`src/rtl/mux_2x1_rr_arbiter_pkg.sv`:
```
// Shared types and constants for the 2:1 round-robin arbiter slice.
// Holds the lock-FSM state encodings, the source indices and the default data width.
package mux_2x1_rr_arbiter_pkg;

  typedef enum logic [1:0] {
    ARB_IDLE  = 2'd0,
    ARB_LOCK0 = 2'd1,
    ARB_LOCK1 = 2'd2
  } arb_state_e;

  localparam logic SRC_IN0        = 1'b0;
  localparam logic SRC_IN1        = 1'b1;
  localparam int   DEFAULT_DATA_W = 8;

  // Lock state that pins arbitration to the given source.
  function automatic arb_state_e lock_state_for(input logic src);
    lock_state_for = (src == SRC_IN1) ? ARB_LOCK1 : ARB_LOCK0;
  endfunction

endpackage

```
`src/rtl/mux_2x1_rr_arbiter_if.sv`:
```
// Handshake bundle between two requesters, the arbiter and the shared consumer.
// MUX_ARB_LOCK_EN adds the per-requester packet-last flags.
interface mux_2x1_rr_arbiter_if
  import mux_2x1_rr_arbiter_pkg::*;
#(
  parameter int DATA_W = DEFAULT_DATA_W
);

  logic              in0_valid;
  logic [DATA_W-1:0] in0_data;
  logic              in0_ready;
  logic              in1_valid;
  logic [DATA_W-1:0] in1_data;
  logic              in1_ready;
  logic              out_valid;
  logic [DATA_W-1:0] out_data;
  logic              out_sel;
  logic              out_ready;

`ifdef MUX_ARB_LOCK_EN
  logic              in0_last;
  logic              in1_last;

  modport slave (
    input  in0_valid, in0_data, in0_last, in1_valid, in1_data, in1_last, out_ready,
    output in0_ready, in1_ready, out_valid, out_data, out_sel
  );

  modport master (
    output in0_valid, in0_data, in0_last, in1_valid, in1_data, in1_last, out_ready,
    input  in0_ready, in1_ready, out_valid, out_data, out_sel
  );
`else
  modport slave (
    input  in0_valid, in0_data, in1_valid, in1_data, out_ready,
    output in0_ready, in1_ready, out_valid, out_data, out_sel
  );

  modport master (
    output in0_valid, in0_data, in1_valid, in1_data, out_ready,
    input  in0_ready, in1_ready, out_valid, out_data, out_sel
  );
`endif

endinterface

```
`src/rtl/mux_2x1_rr_arbiter_pick.sv`:
```
// Combinational two-way round-robin winner pick (rr_pick2).
// A lock state pins the grant to one source regardless of the other request.
module rr_pick2
  import mux_2x1_rr_arbiter_pkg::*;
(
  input  logic       valid0_i,
  input  logic       valid1_i,
  input  logic       last_grant_i,
  input  arb_state_e lock_state_i,
  output logic       grant_valid_o,
  output logic       grant_idx_o
);

  // Winner selection: locked source first, otherwise alternate on ties.
  always_comb begin
    grant_valid_o = 1'b0;
    grant_idx_o   = SRC_IN0;
    case (lock_state_i)
      ARB_LOCK0: begin
        grant_valid_o = valid0_i;
        grant_idx_o   = SRC_IN0;
      end
      ARB_LOCK1: begin
        grant_valid_o = valid1_i;
        grant_idx_o   = SRC_IN1;
      end
      default: begin
        if (valid0_i && valid1_i) begin
          grant_valid_o = 1'b1;
          grant_idx_o   = ~last_grant_i;
        end else if (valid0_i) begin
          grant_valid_o = 1'b1;
          grant_idx_o   = SRC_IN0;
        end else if (valid1_i) begin
          grant_valid_o = 1'b1;
          grant_idx_o   = SRC_IN1;
        end else begin
          grant_valid_o = 1'b0;
          grant_idx_o   = SRC_IN0;
        end
      end
    endcase
  end

endmodule

```
`src/rtl/mux_2x1_rr_arbiter.sv`:
```
// Two-requester round-robin arbiter feeding one registered output slot.
// Optional MUX_ARB_LOCK_EN: packet lock via in*_last held in an IDLE/LOCK0/LOCK1 FSM.
module mux_2x1_rr_arbiter
  import mux_2x1_rr_arbiter_pkg::*;
#(
  parameter int DATA_W = DEFAULT_DATA_W
) (
  input logic                 clk,
  input logic                 rst_n,
  mux_2x1_rr_arbiter_if.slave bus
);

  logic              slot_free_s;
  logic              grant_valid_s;
  logic              grant_idx_s;
  logic              xfer_s;
  logic [DATA_W-1:0] win_data_s;
  arb_state_e        lock_state_s;

  logic              out_valid_q, out_valid_d;
  logic [DATA_W-1:0] out_data_q,  out_data_d;
  logic              out_sel_q,   out_sel_d;
  logic              last_grant_q, last_grant_d;

  // The slot can take a beat when empty or when being drained this cycle.
  assign slot_free_s = !out_valid_q || bus.out_ready;

  rr_pick2 u_pick (
    .valid0_i      (bus.in0_valid),
    .valid1_i      (bus.in1_valid),
    .last_grant_i  (last_grant_q),
    .lock_state_i  (lock_state_s),
    .grant_valid_o (grant_valid_s),
    .grant_idx_o   (grant_idx_s)
  );

  assign xfer_s        = rst_n && slot_free_s && grant_valid_s;
  assign bus.in0_ready = xfer_s && (grant_idx_s == SRC_IN0);
  assign bus.in1_ready = xfer_s && (grant_idx_s == SRC_IN1);
  assign win_data_s    = (grant_idx_s == SRC_IN1) ? bus.in1_data : bus.in0_data;

  // Slot and pointer next-state: load on transfer, empty on idle drain, else hold.
  always_comb begin
    out_valid_d  = out_valid_q;
    out_data_d   = out_data_q;
    out_sel_d    = out_sel_q;
    last_grant_d = last_grant_q;
    if (xfer_s) begin
      out_valid_d  = 1'b1;
      out_data_d   = win_data_s;
      out_sel_d    = grant_idx_s;
      last_grant_d = grant_idx_s;
    end else if (slot_free_s) begin
      out_valid_d  = 1'b0;
    end else begin
      out_valid_d  = out_valid_q;
    end
  end

  // Slot and round-robin pointer registers.
  always_ff @(posedge clk or negedge rst_n) begin
    if (!rst_n) begin
      out_valid_q  <= 1'b0;
      out_data_q   <= '0;
      out_sel_q    <= SRC_IN0;
      last_grant_q <= SRC_IN1;
    end else begin
      out_valid_q  <= out_valid_d;
      out_data_q   <= out_data_d;
      out_sel_q    <= out_sel_d;
      last_grant_q <= last_grant_d;
    end
  end

  assign bus.out_valid = out_valid_q;
  assign bus.out_data  = out_data_q;
  assign bus.out_sel   = out_sel_q;

`ifdef MUX_ARB_LOCK_EN
  arb_state_e state_q, state_d;
  logic       win_last_s;

  assign win_last_s = (grant_idx_s == SRC_IN1) ? bus.in1_last : bus.in0_last;

  // Lock FSM state register.
  always_ff @(posedge clk or negedge rst_n) begin
    if (!rst_n) begin
      state_q <= ARB_IDLE;
    end else begin
      state_q <= state_d;
    end
  end

  // Lock FSM next state: a non-last beat opens a lock, the last beat closes it.
  always_comb begin
    state_d = state_q;
    case (state_q)
      ARB_IDLE: begin
        if (xfer_s && !win_last_s) begin
          state_d = lock_state_for(grant_idx_s);
        end else begin
          state_d = ARB_IDLE;
        end
      end
      ARB_LOCK0, ARB_LOCK1: begin
        if (xfer_s && win_last_s) begin
          state_d = ARB_IDLE;
        end else begin
          state_d = state_q;
        end
      end
      default: state_d = ARB_IDLE;
    endcase
  end

  // Lock FSM output: the current lock steers the picker.
  always_comb begin
    lock_state_s = state_q;
  end
`else
  assign lock_state_s = ARB_IDLE;
`endif

endmodule
```
`src/flat_wrapper.sv`:
```
// flat-port wrapper written by rule: the top's interface ports become plain ports
module mux_2x1_rr_arbiter_flat import mux_2x1_rr_arbiter_pkg::*;
#(
  parameter int DATA_W = DEFAULT_DATA_W
)
  (clk, rst_n, bus_in0_valid, bus_in0_data, bus_in1_valid, bus_in1_data, bus_out_ready, bus_in0_ready, bus_in1_ready, bus_out_valid, bus_out_data, bus_out_sel);
  mux_2x1_rr_arbiter_if #(.DATA_W(DATA_W)) bus_i ();
  input logic clk;
  input logic rst_n;
  input wire logic [$bits(bus_i.in0_valid)-1:0] bus_in0_valid;
  input wire logic [$bits(bus_i.in0_data)-1:0] bus_in0_data;
  input wire logic [$bits(bus_i.in1_valid)-1:0] bus_in1_valid;
  input wire logic [$bits(bus_i.in1_data)-1:0] bus_in1_data;
  input wire logic [$bits(bus_i.out_ready)-1:0] bus_out_ready;
  output wire logic [$bits(bus_i.in0_ready)-1:0] bus_in0_ready;
  output wire logic [$bits(bus_i.in1_ready)-1:0] bus_in1_ready;
  output wire logic [$bits(bus_i.out_valid)-1:0] bus_out_valid;
  output wire logic [$bits(bus_i.out_data)-1:0] bus_out_data;
  output wire logic [$bits(bus_i.out_sel)-1:0] bus_out_sel;
  assign bus_i.in0_valid = bus_in0_valid;
  assign bus_i.in0_data = bus_in0_data;
  assign bus_i.in1_valid = bus_in1_valid;
  assign bus_i.in1_data = bus_in1_data;
  assign bus_i.out_ready = bus_out_ready;
  assign bus_in0_ready = bus_i.in0_ready;
  assign bus_in1_ready = bus_i.in1_ready;
  assign bus_out_valid = bus_i.out_valid;
  assign bus_out_data = bus_i.out_data;
  assign bus_out_sel = bus_i.out_sel;
  mux_2x1_rr_arbiter #(.DATA_W(DATA_W)) u_core (.clk(clk), .rst_n(rst_n), .bus(bus_i));
endmodule
```
`config.mk`:
```
export PLATFORM = asap7
export DESIGN_NAME = mux_2x1_rr_arbiter_flat
export DESIGN_NICKNAME = d
export VERILOG_FILES = /design/src/rtl/mux_2x1_rr_arbiter_pkg.sv /design/src/rtl/mux_2x1_rr_arbiter_if.sv /design/src/rtl/mux_2x1_rr_arbiter_pick.sv /design/src/rtl/mux_2x1_rr_arbiter.sv /design/src/flat_wrapper.sv
export SDC_FILE = /design/constraint.sdc
export NUM_CORES = 1
export LEC_CHECK = 0
export BUFFER_PORTS_ARGS = -buffer_cell BUFx3_ASAP7_75t_R
export CAP_MARGIN = 40
export CORE_MARGIN = 1
export CORE_UTILIZATION = 49
export CORNER = TC
export CTS_BUF_LIST = BUFx8_ASAP7_75t_R
export DETAILED_ROUTE_END_ITERATION = 8
export HOLD_SLACK_MARGIN = 15.0
export MAX_ROUTING_LAYER = M5
export PLACE_DENSITY = 0.83
export SLEW_MARGIN = 20
export SYNTH_ARGS = -nofsm -noshare
export SYNTH_HDL_FRONTEND = slang
export SYNTH_HIERARCHICAL = 1
export SYNTH_MINIMUM_KEEP_SIZE = 0
export SYNTH_SLANG_ARGS = --single-unit
```
`constraint.sdc`:
```
# times in ps, capacitances in fF
create_clock -name clk -period 300 [get_ports clk]
set_input_delay 60 -clock clk [delete_from_list [all_inputs] [get_ports clk]]
set_output_delay 60 -clock clk [all_outputs]
set_load 1 [all_outputs]
```
After elaboration in Yosys (flattened, before gate mapping)
Index checks and enable logic that the tools add are counted.

Reduce and logical (&&, ||, !) cells: 8. Multiply operators: 0. Shift-type cells: 0. Equal/unequal tests: 0. Bitwise logic cells: 2. Multiplexer cells: 8. $add $sub $neg: 0. Div/mod/pow operators: 0. Order comparisons: 0.

Operators with widths (number): $mux W8 (1); $mux W1 (7); $logic_and A1 B1 Y1 (5); $not A1 Y1 (2); $reduce_bool A2 Y1 (1); $logic_not A1 Y1 (1); $logic_or A1 B1 Y1 (1).

Memory bits (read-only): 0. Bits in registers: 11. Bits in writable memories: 0. Output and inout port bits: 12. Memories: 0. Logic and storage cells: 22. Bits of input ports: 21. Latch bits: 0.

Depth between registers and ports, before layout
Gate-level depths: netlist of the first run.

Depth after elaboration: 5. Gate-level depth with buffers: 7. Mapped depth without buffers: 6.

Hierarchy
The synthesis of the first run kept the hierarchy.

By module, submodules not included: mux_2x1_rr_arbiter (cells each 69, instances 1, seq. area each 4.170 um2, area an instance 8.879 um2); rr_pick2 (cells each 8, instances 1, seq. area each 0.000 um2, area an instance 0.685 um2).

Worst setup path before layout of the first run
No wires, ideal clock.

Path type: register to output. From: register u_core.last_grant_q. To: output bus_in1_ready. Stages on the path, launching flop included: 8. Path buffers: 2. Path slack: 33.5 ps. Data arrival time: 206.5 ps. Required time: 240.0 ps. Path through: DFFASRHQNx1 -> INVx1 -> AOI21x1 -> MAJx2 -> BUFx3 -> BUFx3 -> NAND2x1 -> INVx1.

Longest elaborated chain between the ends: 3.

Ends and longest elaborated chain: from (decl) (line mux_2x1_rr_arbiter.sv:23) `logic last_grant_q, last_grant_d;`; from (signal assigned) (line mux_2x1_rr_arbiter.sv:71) `last_grant_q <= last_grant_d;`; $not A1 Y1 (line mux_2x1_rr_arbiter_pick.sv:30) `grant_idx_o = ~last_grant_i;`; $mux W1 (line mux_2x1_rr_arbiter_pick.sv:28) `if (valid0_i && valid1_i) begin`; via u_core.grant_idx_s (line mux_2x1_rr_arbiter.sv:15) `logic grant_idx_s;`; $logic_and A1 B1 Y1 (line mux_2x1_rr_arbiter.sv:39) `assign bus.in1_ready = xfer_s && (grant_idx_s == SRC_IN1);`; to (decl) (line flat_wrapper.sv:16) `output wire logic [$bits(bus_i.in1_ready)-1:0] bus_in1_ready;`.

The timed path passes the listed nets, and every way through them passes these cells.

Worst setup path in the final report of the first run
Same ends and word-level chain as after synthesis.

==> impl_results.md, run 1 <==
- Final hold slack: 15.5 ps
- Setup TNS: 0 ps
- CP arrival: 235 ps
- Final antenna-violating net count: 0
- H-tree depth: 1
- Fin crit period: about 290 ps
- P&R area growth vs syn: 52.4%
- GP Congestion: roughly 0.51
- Core Footprint: around 19 um2
- Clk Latency, worst-skew pair: roughly 42 ps
- Status: completed
- Post-Route WL: about 200 um
- Sequential area share after synthesis: 43.6%
- Post-detail-place hpwl: roughly 160 um
- Synthesized flop and latch total: 11
- Root Buffer: BUFx8
- Setup Crit Path Kind: flip-flop to primary output
- # diodes: 0
- DRT Pass-1 Iters: 2
- Hold Fails Final Rpt: 0
- CTS clk-pin slew, worst paths: 11 ps
- Gr ovfl total: 0
- Hold Buf Count CTS: 0
- Via count: 838
- Leading area contributor after synthesis: DFFASRHQNx1
- TritonCTS clock tree: built
- Die Span Y: 6.42 um
- Slew headroom: between 80 and 90%
- IO buf count: 32
- Critical-path cell list: INVx1, AOI21x1, MAJx3, NAND2x2, INVx1, BUFx3
- Layout cell share with drive strength beyond 1: 42.2%
- DRC viols: 0
- Unrepaired setup endpoints after global routing: false
- Vias in the first global route: approximately 840
- Synth area leaders: DFFASRHQNx1 (44%), AOI21x1 (11%), OA211x2 (11%)
- CP delay by family, top: flip-flops
- Area share of the largest cell type after synthesis: a little over two fifths
- Fmax: 3390 MHz
- Largest net degree at the start of global routing: 14
- CTS max path bufs: 2
- Synth cell types: 17
- Initial Utilization: 50.6%
- Worst Tran Pin Value: around 42 ps
- Crit path buffers/inverters: 3
- Worst IR Drop VDD: roughly 3.7 mV
- Setup Skew: 0.769 ps
- LEAKAGE: around 11 nW
- Setup crit end kind: primary output
- Total Routing Usage GR: ~8.6%
- Cells after Synth: a little under 80
- Final net count: 150
- Row count: 16
- Average wire per standard cell: 1.26 um
- First-pass GRT wire length: between 300 and 400 um
- I/O pin cnt: 33
- Startpoint Class: flip-flop
- Hold crit path type: input port to async pin
- CP max stage delay: just over 60 ps
- Yosys Warn Count: 34
- Fin cells: 160
- Critical Path Fanout Max: 11
- Max cap viols: 0
- WP depth: 6
- Synthesized area: between 9 and 10 um2
- CP required: 240 ps
- Die width: 6.42 um
- Max-slew violation count: 0
- Cell Pwr Density: between 10,000 and 15,000 nW/um2
- Crit-path slowest cell: DFFASRHQNx1
- Final Setup Violations: 0
- DR iter-0 viols: 27
- Dpl cells: roughly 160
- Reg2reg path depth: 7
- Period utilization: between 90% and 100%
- TritonCTS Buffers: 3
- Avg Inst Size Synth: roughly 0.12 um2
- Final core occ: roughly 77%
- Die area: 41.2 um2
- Total clock sinks: 11
- Total Power: 160 uW
- Via density: about 5.2
- Most used cell, CP: INVx1
## layout make-up
cell class                 count  area [um2]
tie                           16       0.700
multi-input combinational     37        3.99
clock buffer                   3       0.525
timing repair buffer          36        3.15
fill                         114        4.32
clock inverter                 1      0.0437
inverter                      24        1.06
sequential                    11        4.17
tap                           32       0.933
## cell usage in the layout, fill, tap and decap left out
cell type     n
OA211x2       9
TIEHIx1      11
DFFASRHQNx1  11
MAJx3         1
INVx2         1
AO21x1        1
OR3x1         1
AOI21x1       9
INVx1        24
BUFx3        36
OA21x2        2
TIELOx1       5
NAND2x1       8
BUFx8         3
NOR2x1        1
NAND2x2       1
AND2x2        1
OAI21x1       3
## per-layer routing
layer	part of all wire, %	track usage (%)	vias up	routed length, um
M1	-	-	322	-
M2	31	11.7	435	63
M3	53	14.2	57	106
M4	7.5	1.82	24	15
M5	8.0	4.55	0	16
M6	0	-	0	0
M7	0	-	-	0
## synth_stat cells
library cell and n:
BUFx6f 1, TIEHIx1 1, AND2x2 1, MAJx2 1
AOI21x1 9, OA211x2 9, NAND2x1 9, INVx1 23
BUFx3 2, OAI21x1 3, AO21x1 1, DFFASRHQNx1 11
NOR2x1 1, INVx2 1, OA21x2 2, OR3x1 1
TIELOx1 1
## flip-flops by register name (all words and copies together), names as in the netlist
register and flops:
u_core/bus.out_data 8, u_core/bus.out_sel 1, u_core/last_grant_q 1, u_core/bus.out_valid 1
## report_power, final
part | switching [mW] | internal [mW] | total, mW
Clock | 0.0155 | 0.0344 | 0.0498
Combinational | 0.0230 | 0.0283 | 0.0514
Sequential | 0.00706 | 0.0512 | 0.0583
## stage by stage
step / setup WS [ps] / cell area, um2
2_1_floorplan: 33.5 / 10.2
3_3_place_gp: 29.0 / 13.9
3_5_place_dp: 26.0 / 13.9
4_1_cts: 2.41 / 14.5
5_1_grt: 0.475 / 14.6
6_report: 5.44 / 14.6
## kinds of logic after synthesis
group | share of synthesized area (%)
buffers and inverters | 14.5
DFF | 43.6
adders and majority gates | 1.37
other | 0.915
and+or+nand+nor | 11.0
AOI/OAI and AO/OA | 28.7
## timing repair
item	4_1_cts	5_1_grt
gates resized for setup	2	0
setup endpoints to repair	1	1
setup buffers	0	1
## worst paths after layout
check | start | end | slack (ps)
max | u_core/last_grant_q | bus_in1_ready | 5
min | rst_n | u_core/bus.out_data[3] | 15
max reg2reg | u_core/last_grant_q | u_core/bus.out_data[5] | 52
min reg2reg | u_core/bus.out_sel | u_core/bus.out_sel | 57
max in group asynchronous | rst_n | u_core/last_grant_q | 257
min in group clk | bus_out_ready | u_core/bus.out_valid | 46
Note: power is estimated with default switching activity, not from simulation.
==> inputs of run 2 (changes only) <==
- CTS_BUF_LIST: BUFx8_ASAP7_75t_R -> BUFx2_ASAP7_75t_R
==> run 2 against run 1 <==
Sequential share of layout area decreased by 0.28 points. Worst hold slack gained 12 ps. Sequential power shrank 0.7%. Non-clock buffer count grew 5. Final cell count increased by 3.1%. Critical path depth is the same. Combinational power increased by 4.7%. Via count shrank 2.6%. Wire length grew 0.50%. Register-to-register slack is essentially flat. Clock skew is 1.8 ps higher. Highest routed layer unchanged.
==> impl_results.md, run 2 (same netlist as run 1, synthesis figures left out) <==
- Status: completed
- P&R area growth vs syn: 54.0%
- Final Setup Violations: 0 (unchanged)
- Vias in the first global route: 822 (-2.3%)
- Worst Tran Pin Value: 39.2 ps (-2.80 ps)
- CP arrival: 225 ps (-9 ps)
- Largest net degree at the start of global routing: 14 (unchanged)
- Hold Fails Final Rpt: 0 (unchanged)
- Max FFs per register: 8 (unchanged)
- IO buf count: 32 (unchanged)
- Cell Pwr Density: 9490 nW/um2 (-13%)
- TritonCTS clock tree: built
- Period utilization: 95.1% (-3.1 points)
- Clk Latency, worst-skew pair: 40 ps (-2 ps)
- Total clock sinks: 11 (unchanged)
- Worst R2R Setup Slack: 51 ps (about the same)
- Hold crit path type: input port to async pin
- Die area: 41.2 um2 (unchanged)
- Max-slew violation count: 0 (unchanged)
- Fmax: 3510 MHz (+3.3%)
- # diodes: 0 (unchanged)
- Die Span Y: 6.42 um (unchanged)
- Setup TNS: 0 ps (unchanged)
- Final antenna-violating net count: 0 (unchanged)
- Slew headroom: 87.7% (+0.88 points)
- DRC viols: 0 (unchanged)
- Die width: 6.42 um (unchanged)
- Row count: 16 (unchanged)
- CTS max path bufs: 2 (unchanged)
- H-tree depth: 1 (unchanged)
- Post-Route WL: 202 um (+0.50%)
- Most common cell after layout, fill and taps aside: BUFx3
- Worst R2R Start: u_core/last_grant_q
- Total Power: 140 uW (-12%)
- DR iter-0 viols: 15 (-44%)
- Root Buffer: BUFx2
- TritonCTS Buffers: 3 (unchanged)
- Dpl cells: 155 (unchanged)
- Fin crit period: 285 ps (-9.29 ps)
- Via count: 816 (-2.6%)
- First-pass GRT wire length: 339 um (-2.6%)
- Via density: 4.95 (-5.6%)
- Total Routing Usage GR: 8.29% (-0.30 points)
- Layout cell share with drive strength beyond 1: 45.1% (+2.9 points)
- I/O pin cnt: 33 (unchanged)
- Fin cells: 165 (+3.1%)
- Final hold slack: 28.0 ps (+12.5 ps)
- Initial Utilization: 50.6% (unchanged)
- Critical Path Fanout Max: 7 (-4)
- Setup Skew: 2.61 ps (+1.84 ps)
- DRT Pass-1 Iters: 2 (unchanged)
- Most frequent cells in the layout: BUFx3 (40), INVx1 (23), DFFASRHQNx1 (11), TIEHIx1 (11)
- Post-detail-place hpwl: 162 um (unchanged)
- Gr ovfl total: 0 (unchanged)
- Core Footprint: 18.9 um2 (unchanged)
- Reg2reg path depth: 8 (+1)
- CTS clk-pin slew, worst paths: 21 ps (+10 ps)
- Unrepaired setup endpoints after global routing: false
- Fin area: 14.7 um2 (+1.0%)
- Cell Area, Placed: 13.9 um2 (unchanged)
- Crit Reg-Reg Endpoint: u_core/bus.out_data[7]
- GP Congestion: 0.507 (unchanged)
- Startpoint Class: flip-flop
- LEAKAGE: 10.8 nW (+0.10%)
- CP required: 240 ps (about the same)
- Setup Crit Path Kind: flip-flop to primary output
- Final net count: 155 (+3.3%)
- Setup crit end kind: primary output
- Worst IR Drop VDD: 3.11 mV (-16%)
- Max cap viols: 0 (unchanged)
- Average wire per standard cell: 1.22 um (-2.5%)
## run 2: cell types whose count changed in the layout (fill, tap and decap cells not counted), sizes merged
cell	previous run	this run
INV	25	24
BUF	39	45
## run 2: final cells by class
cell class	instances	area [um2]
Sequential cell	11	4.17
Clock buffer	4	0.292
Multi-Input combinational cell	37	3.99
Tie cell	16	0.700
Inverter	24	1.06
Fill cell	113	4.17
Tap cell	32	0.933
Timing Repair Buffer	41	3.57
## run 2: routing by layer
layer  part of all wire [%]  up-vias  wire (um)  global-route usage (%)
M1                        -      332          -                       -
M2                       33      408         66                    11.6
M3                       54       54        109                    13.9
M4                      6.9       22         14                    2.02
M5                      5.9        0         12                    3.52
M6                        0        0          0                       -
M7                        0        -          0                       -
## run 2: critical path, stage by stage (launching register included)
cell and delay (ps):
DFFASRHQNx1 65, INVx1 15, AOI21x1 11, MAJx3 39
BUFx3 24, NOR2x1 11, BUFx3 18
## run 2: report_power, final
part           internal, mW  switching (mW)  total, mW
Sequential           0.0508         0.00708     0.0579
Clock                0.0135          0.0145     0.0280
Combinational        0.0304          0.0234     0.0538
## run 2: repair_timing
action	CTS	global route
setup endpoints to repair	1	1
pin swaps	0	1
gates resized for setup	2	0
hold buffers	1	0
endpoints found under the hold margin	10	0
setup buffers	0	5
## run 2: how the worst max path moves through the flow
stage                         from       endpoint  slack, ps  cells after the start
3_5_place_dp         bus_in0_valid  bus_in1_ready         26                      7
4_1_cts        u_core/last_grant_q  bus_in1_ready          1                      6
5_1_grt        u_core/last_grant_q  bus_in0_ready          9                      6
6_report       u_core/last_grant_q  bus_in0_ready         15                      6
2_1_floorplan  u_core/last_grant_q  bus_in1_ready         33                      7
3_3_place_gp         bus_in0_valid  bus_in1_ready         29                      7
## run 2: stage by stage
step | util, % | setup slack [ps]
global route | 77.9 | 8.94
floorplan | - | 33.5
detailed placement | 73.3 | 26.0
global placement | 73.3 | 29.0
CTS | 75.6 | 1.17
finish | 77.9 | 14.7
==> inputs of run 3 (changes only) <==
- ABC_CLOCK_PERIOD_IN_PS: default -> 250
- CORE_UTILIZATION: 49 -> 44
- PLACE_DENSITY: 0.83 -> 0.79
- SYNTH_HIERARCHICAL: 1 -> default
- SYNTH_MINIMUM_KEEP_SIZE: 0 -> default
- clock period: 300 -> 250 ps (I/O delays scaled with it)
==> run 3 against run 2 <==
Via count decreased by 5.8%. Wire length decreased by 4.0%. Critical path depth decreased by 2. Critical path type unchanged.
==> impl_results.md, run 3 <==
- Share of async-settable or async-resettable flops after synthesis: 100% (unchanged)
- Setup Skew: 2.33 ps (-0.280 ps)
- TritonCTS Buffers: 3 (unchanged)
- DR iter-0 viols: 13 (-2)
- Worst Tran Pin Value: 58.2 ps (+19.0 ps)
- CP delay by family, top: flip-flops
- Fmax: between 4000 and 5000 MHz
- Die width: 6.64 um (+3.5%)
- IO buf count: 32 (unchanged)
- Cell Pwr Density: 10,900 nW/um2 (+15%)
- Most frequent cells in the layout: BUFx3 (39), INVx1 (13), DFFASRHQNx1 (11), TIEHIx1 (11)
- Cell Area, Placed: 13.6 um2 (-1.7%)
- Vias in the first global route: 823 (+0.12%)
- Leading area contributor after synthesis: DFFASRHQNx1
- Slew headroom: 81.8% (-5.9 points)
- DRC viols: 0 (unchanged)
- Final antenna-violating net count: 0 (unchanged)
- Unrepaired setup endpoints after global routing: false
- Period utilization: ~95%
- Synth Flop Type: DFFASRHQNx1
- # diodes: 0 (unchanged)
- I/O pin cnt: 33 (unchanged)
- Crit-path slowest cell: DFFASRHQNx1
- CP arrival: 188 ps (-37 ps)
- Final Setup Violations: 0 (unchanged)
- Hold Fails Final Rpt: 0 (unchanged)
- Critical-path cell list: OAI21x1, OR2x4, INVx1, BUFx3
- Via density: 5.38 (+8.7%)
- Reg2reg path depth: 6 (-2)
- P&R area growth vs syn: 48.4%
- Hold Buf Count CTS: 0 (-1)
- Initial Utilization: 47.9% (-2.7 points)
- Total clock sinks: 11 (unchanged)
- TritonCTS clock tree: built
- Setup Crit Path Kind: flip-flop to primary output
- Avg Inst Size Synth: 0.156 um2 (+25%)
- Setup crit end kind: primary output
- Cells after Synth: 61 (-21%)
- WP depth: 4 (-2)
- Fillers: 128 (+13%)
- Crit path buffers/inverters: 2 (-1)
- Max FFs per register: 8 (unchanged)
- DRT Pass-1 Iters: 2 (unchanged)
- Layout cell share with drive strength beyond 1: 49.5% (+4.4 points)
- Max cap viols: 0 (unchanged)
- Average wire per standard cell: 1.36 um (+11%)
- LEAKAGE: 9.74 nW (-9.5%)
- Post-Route WL: 194 um (-4.0%)
- Post-detail-place hpwl: 167 um (+2.7%)
- Fin area: 14.1 um2 (-4.4%)
- Top post-synthesis cells by count: INVx1 (13), DFFASRHQNx1 (11), AOI211x1 (8), AOI21x1 (8), OA211x2 (8)
- Row count: 16 (unchanged)
- Via count: 769 (-5.8%)
- Final net count: 133 (-14%)
- Top-count cell post-synth: INVx1
- Root Buffer: BUFx2
- Fin crit period: ~240 ps
- H-tree depth: 1 (unchanged)
- Synth area leaders: DFFASRHQNx1 (44%), AOI211x1 (15%), AOI21x1 (9.8%)
- Die Span Y: 6.64 um (+3.5%)
- Max-slew violation count: 0 (unchanged)
- Total Routing Usage GR: 7.90% (-0.39 points)
- GP Congestion: 0.543 (+7.0%)
- Synthesized flop and latch total: 11 (unchanged)
- Startpoint Class: flip-flop
- Yosys Warn Count: 1 (-97%)
- Area share of the largest cell type after synthesis: 43.9% (+0.33 points)
- Largest net degree at the start of global routing: 17 (+3)
- Most common cell after layout, fill and taps aside: BUFx3
- Clk Latency, worst-skew pair: 39 ps (about the same)
- Synthesized area: 9.49 um2 (-0.75%)
- Status: completed
- Sequential area share after synthesis: 43.9% (+0.33 points)
- Core Footprint: 19.8 um2 (+4.9%)
- CTS max path bufs: 2 (unchanged)
- CP required: 200 ps (-40 ps)
- Hold crit path type: input port to async pin
- Die area: 44.1 um2 (+7.2%)
- Setup TNS: 0 ps (unchanged)
- First-pass GRT wire length: 328 um (-3.2%)
- CP max stage delay: 70 ps (+6 ps)
- Post-CTS Resized: 0 (-2)
- Synth cell types: 14 (-3)
- Critical Path Fanout Max: 3 (-4)
- Gr ovfl total: 0 (unchanged)
- Worst IR Drop VDD: 3.99 mV (+28%)
- CTS clk-pin slew, worst paths: 21 ps (about the same)
run 3: cell types whose count changed in the layout (fill, tap and decap cells not counted), sizes merged, moves of 2 or more:
| cell | change |
|---|---|
| TIELO | -5 |
| BUF | -2 |
| AOI211 | +8 |
| INV | -11 |
| NAND2 | -9 |
run 3: logic make-up (layout without fill, tap and decap cells):
kind of cell	Yosys count	after routing	share of synthesized area, %
flops	11	11	43.9
simple gates	2	2	2.15
other cells	1	11	0.461
buf+inv	16	56	11.1
compound gates	31	31	42.4
run 3: timing repair:
action | in CTS | in global routing
pin swaps | 1 | 1
setup buffers | 2 | 0
setup endpoints to repair | 1 | 1
run 3: power breakdown:
group | switching, mW | total [mW] | internal, mW
clock | 0.0167 | 0.0329 | 0.0162
combinational | 0.0247 | 0.0553 | 0.0306
sequential | 0.00747 | 0.0651 | 0.0577
run 3: final cells by class:
class / instances / area, um2 / area share, %
repair buffers: 39 / 3.41 / 24.2
inverters: 13 / 0.569 / 4.04
well taps: 32 / 0.933 / 6.63
multi-input cells: 33 / 4.23 / 30.0
flip-flops and latches: 11 / 4.17 / 29.6
clock buffers: 4 / 0.292 / 2.07
tie cells: 11 / 0.481 / 3.42
run 3: final timing paths:
kind                                             start                endpoint  slack [ps]
min in group clk                       bus_in0_data[1]  u_core.bus.out_data[1]          32
worst min register to register  u_core.bus.out_data[5]  u_core.bus.out_data[5]          57
worst max register to register     u_core.last_grant_q  u_core.bus.out_data[0]          40
worst max-delay path              u_core.bus.out_valid           bus_in1_ready          12
worst min-delay path                             rst_n  u_core.bus.out_data[5]          19
max in group asynchronous                        rst_n     u_core.last_grant_q         200
run 3: metal layers:
metal / wire length [um] / track usage [%] / vias to the layer above
M2: 70 / 12.4 / 406
M6: 0 / - / 0
M5: 17 / 4.12 / 0
M3: 86 / 11.1 / 46
M7: 0 / - / -
M1: - / - / 301
M4: 19 / 2.35 / 16
run 3: stage by stage:
stage	setup WS, ps	hold WS [ps]	total power, mW	std cells	util [%]
after global placement	24.1	57.7	0.120	137	68.7
after detailed placement	22.9	56.6	0.121	137	68.7
final	12.0	19.1	0.153	143	71.0
after CTS	8.64	19.2	0.155	143	71.0
after global routing	4.45	18.4	0.160	143	71.0
after floorplan	15.0	23.3	0.0957	71	-
run 3: worst register-to-register path: cells and delay by family, from the launching register on:
kind / cells / stage delay [ps]
AOI/OAI and AO/OA: 3 / 59
buffers and inverters: 3 / 67
DFF: 1 / 66
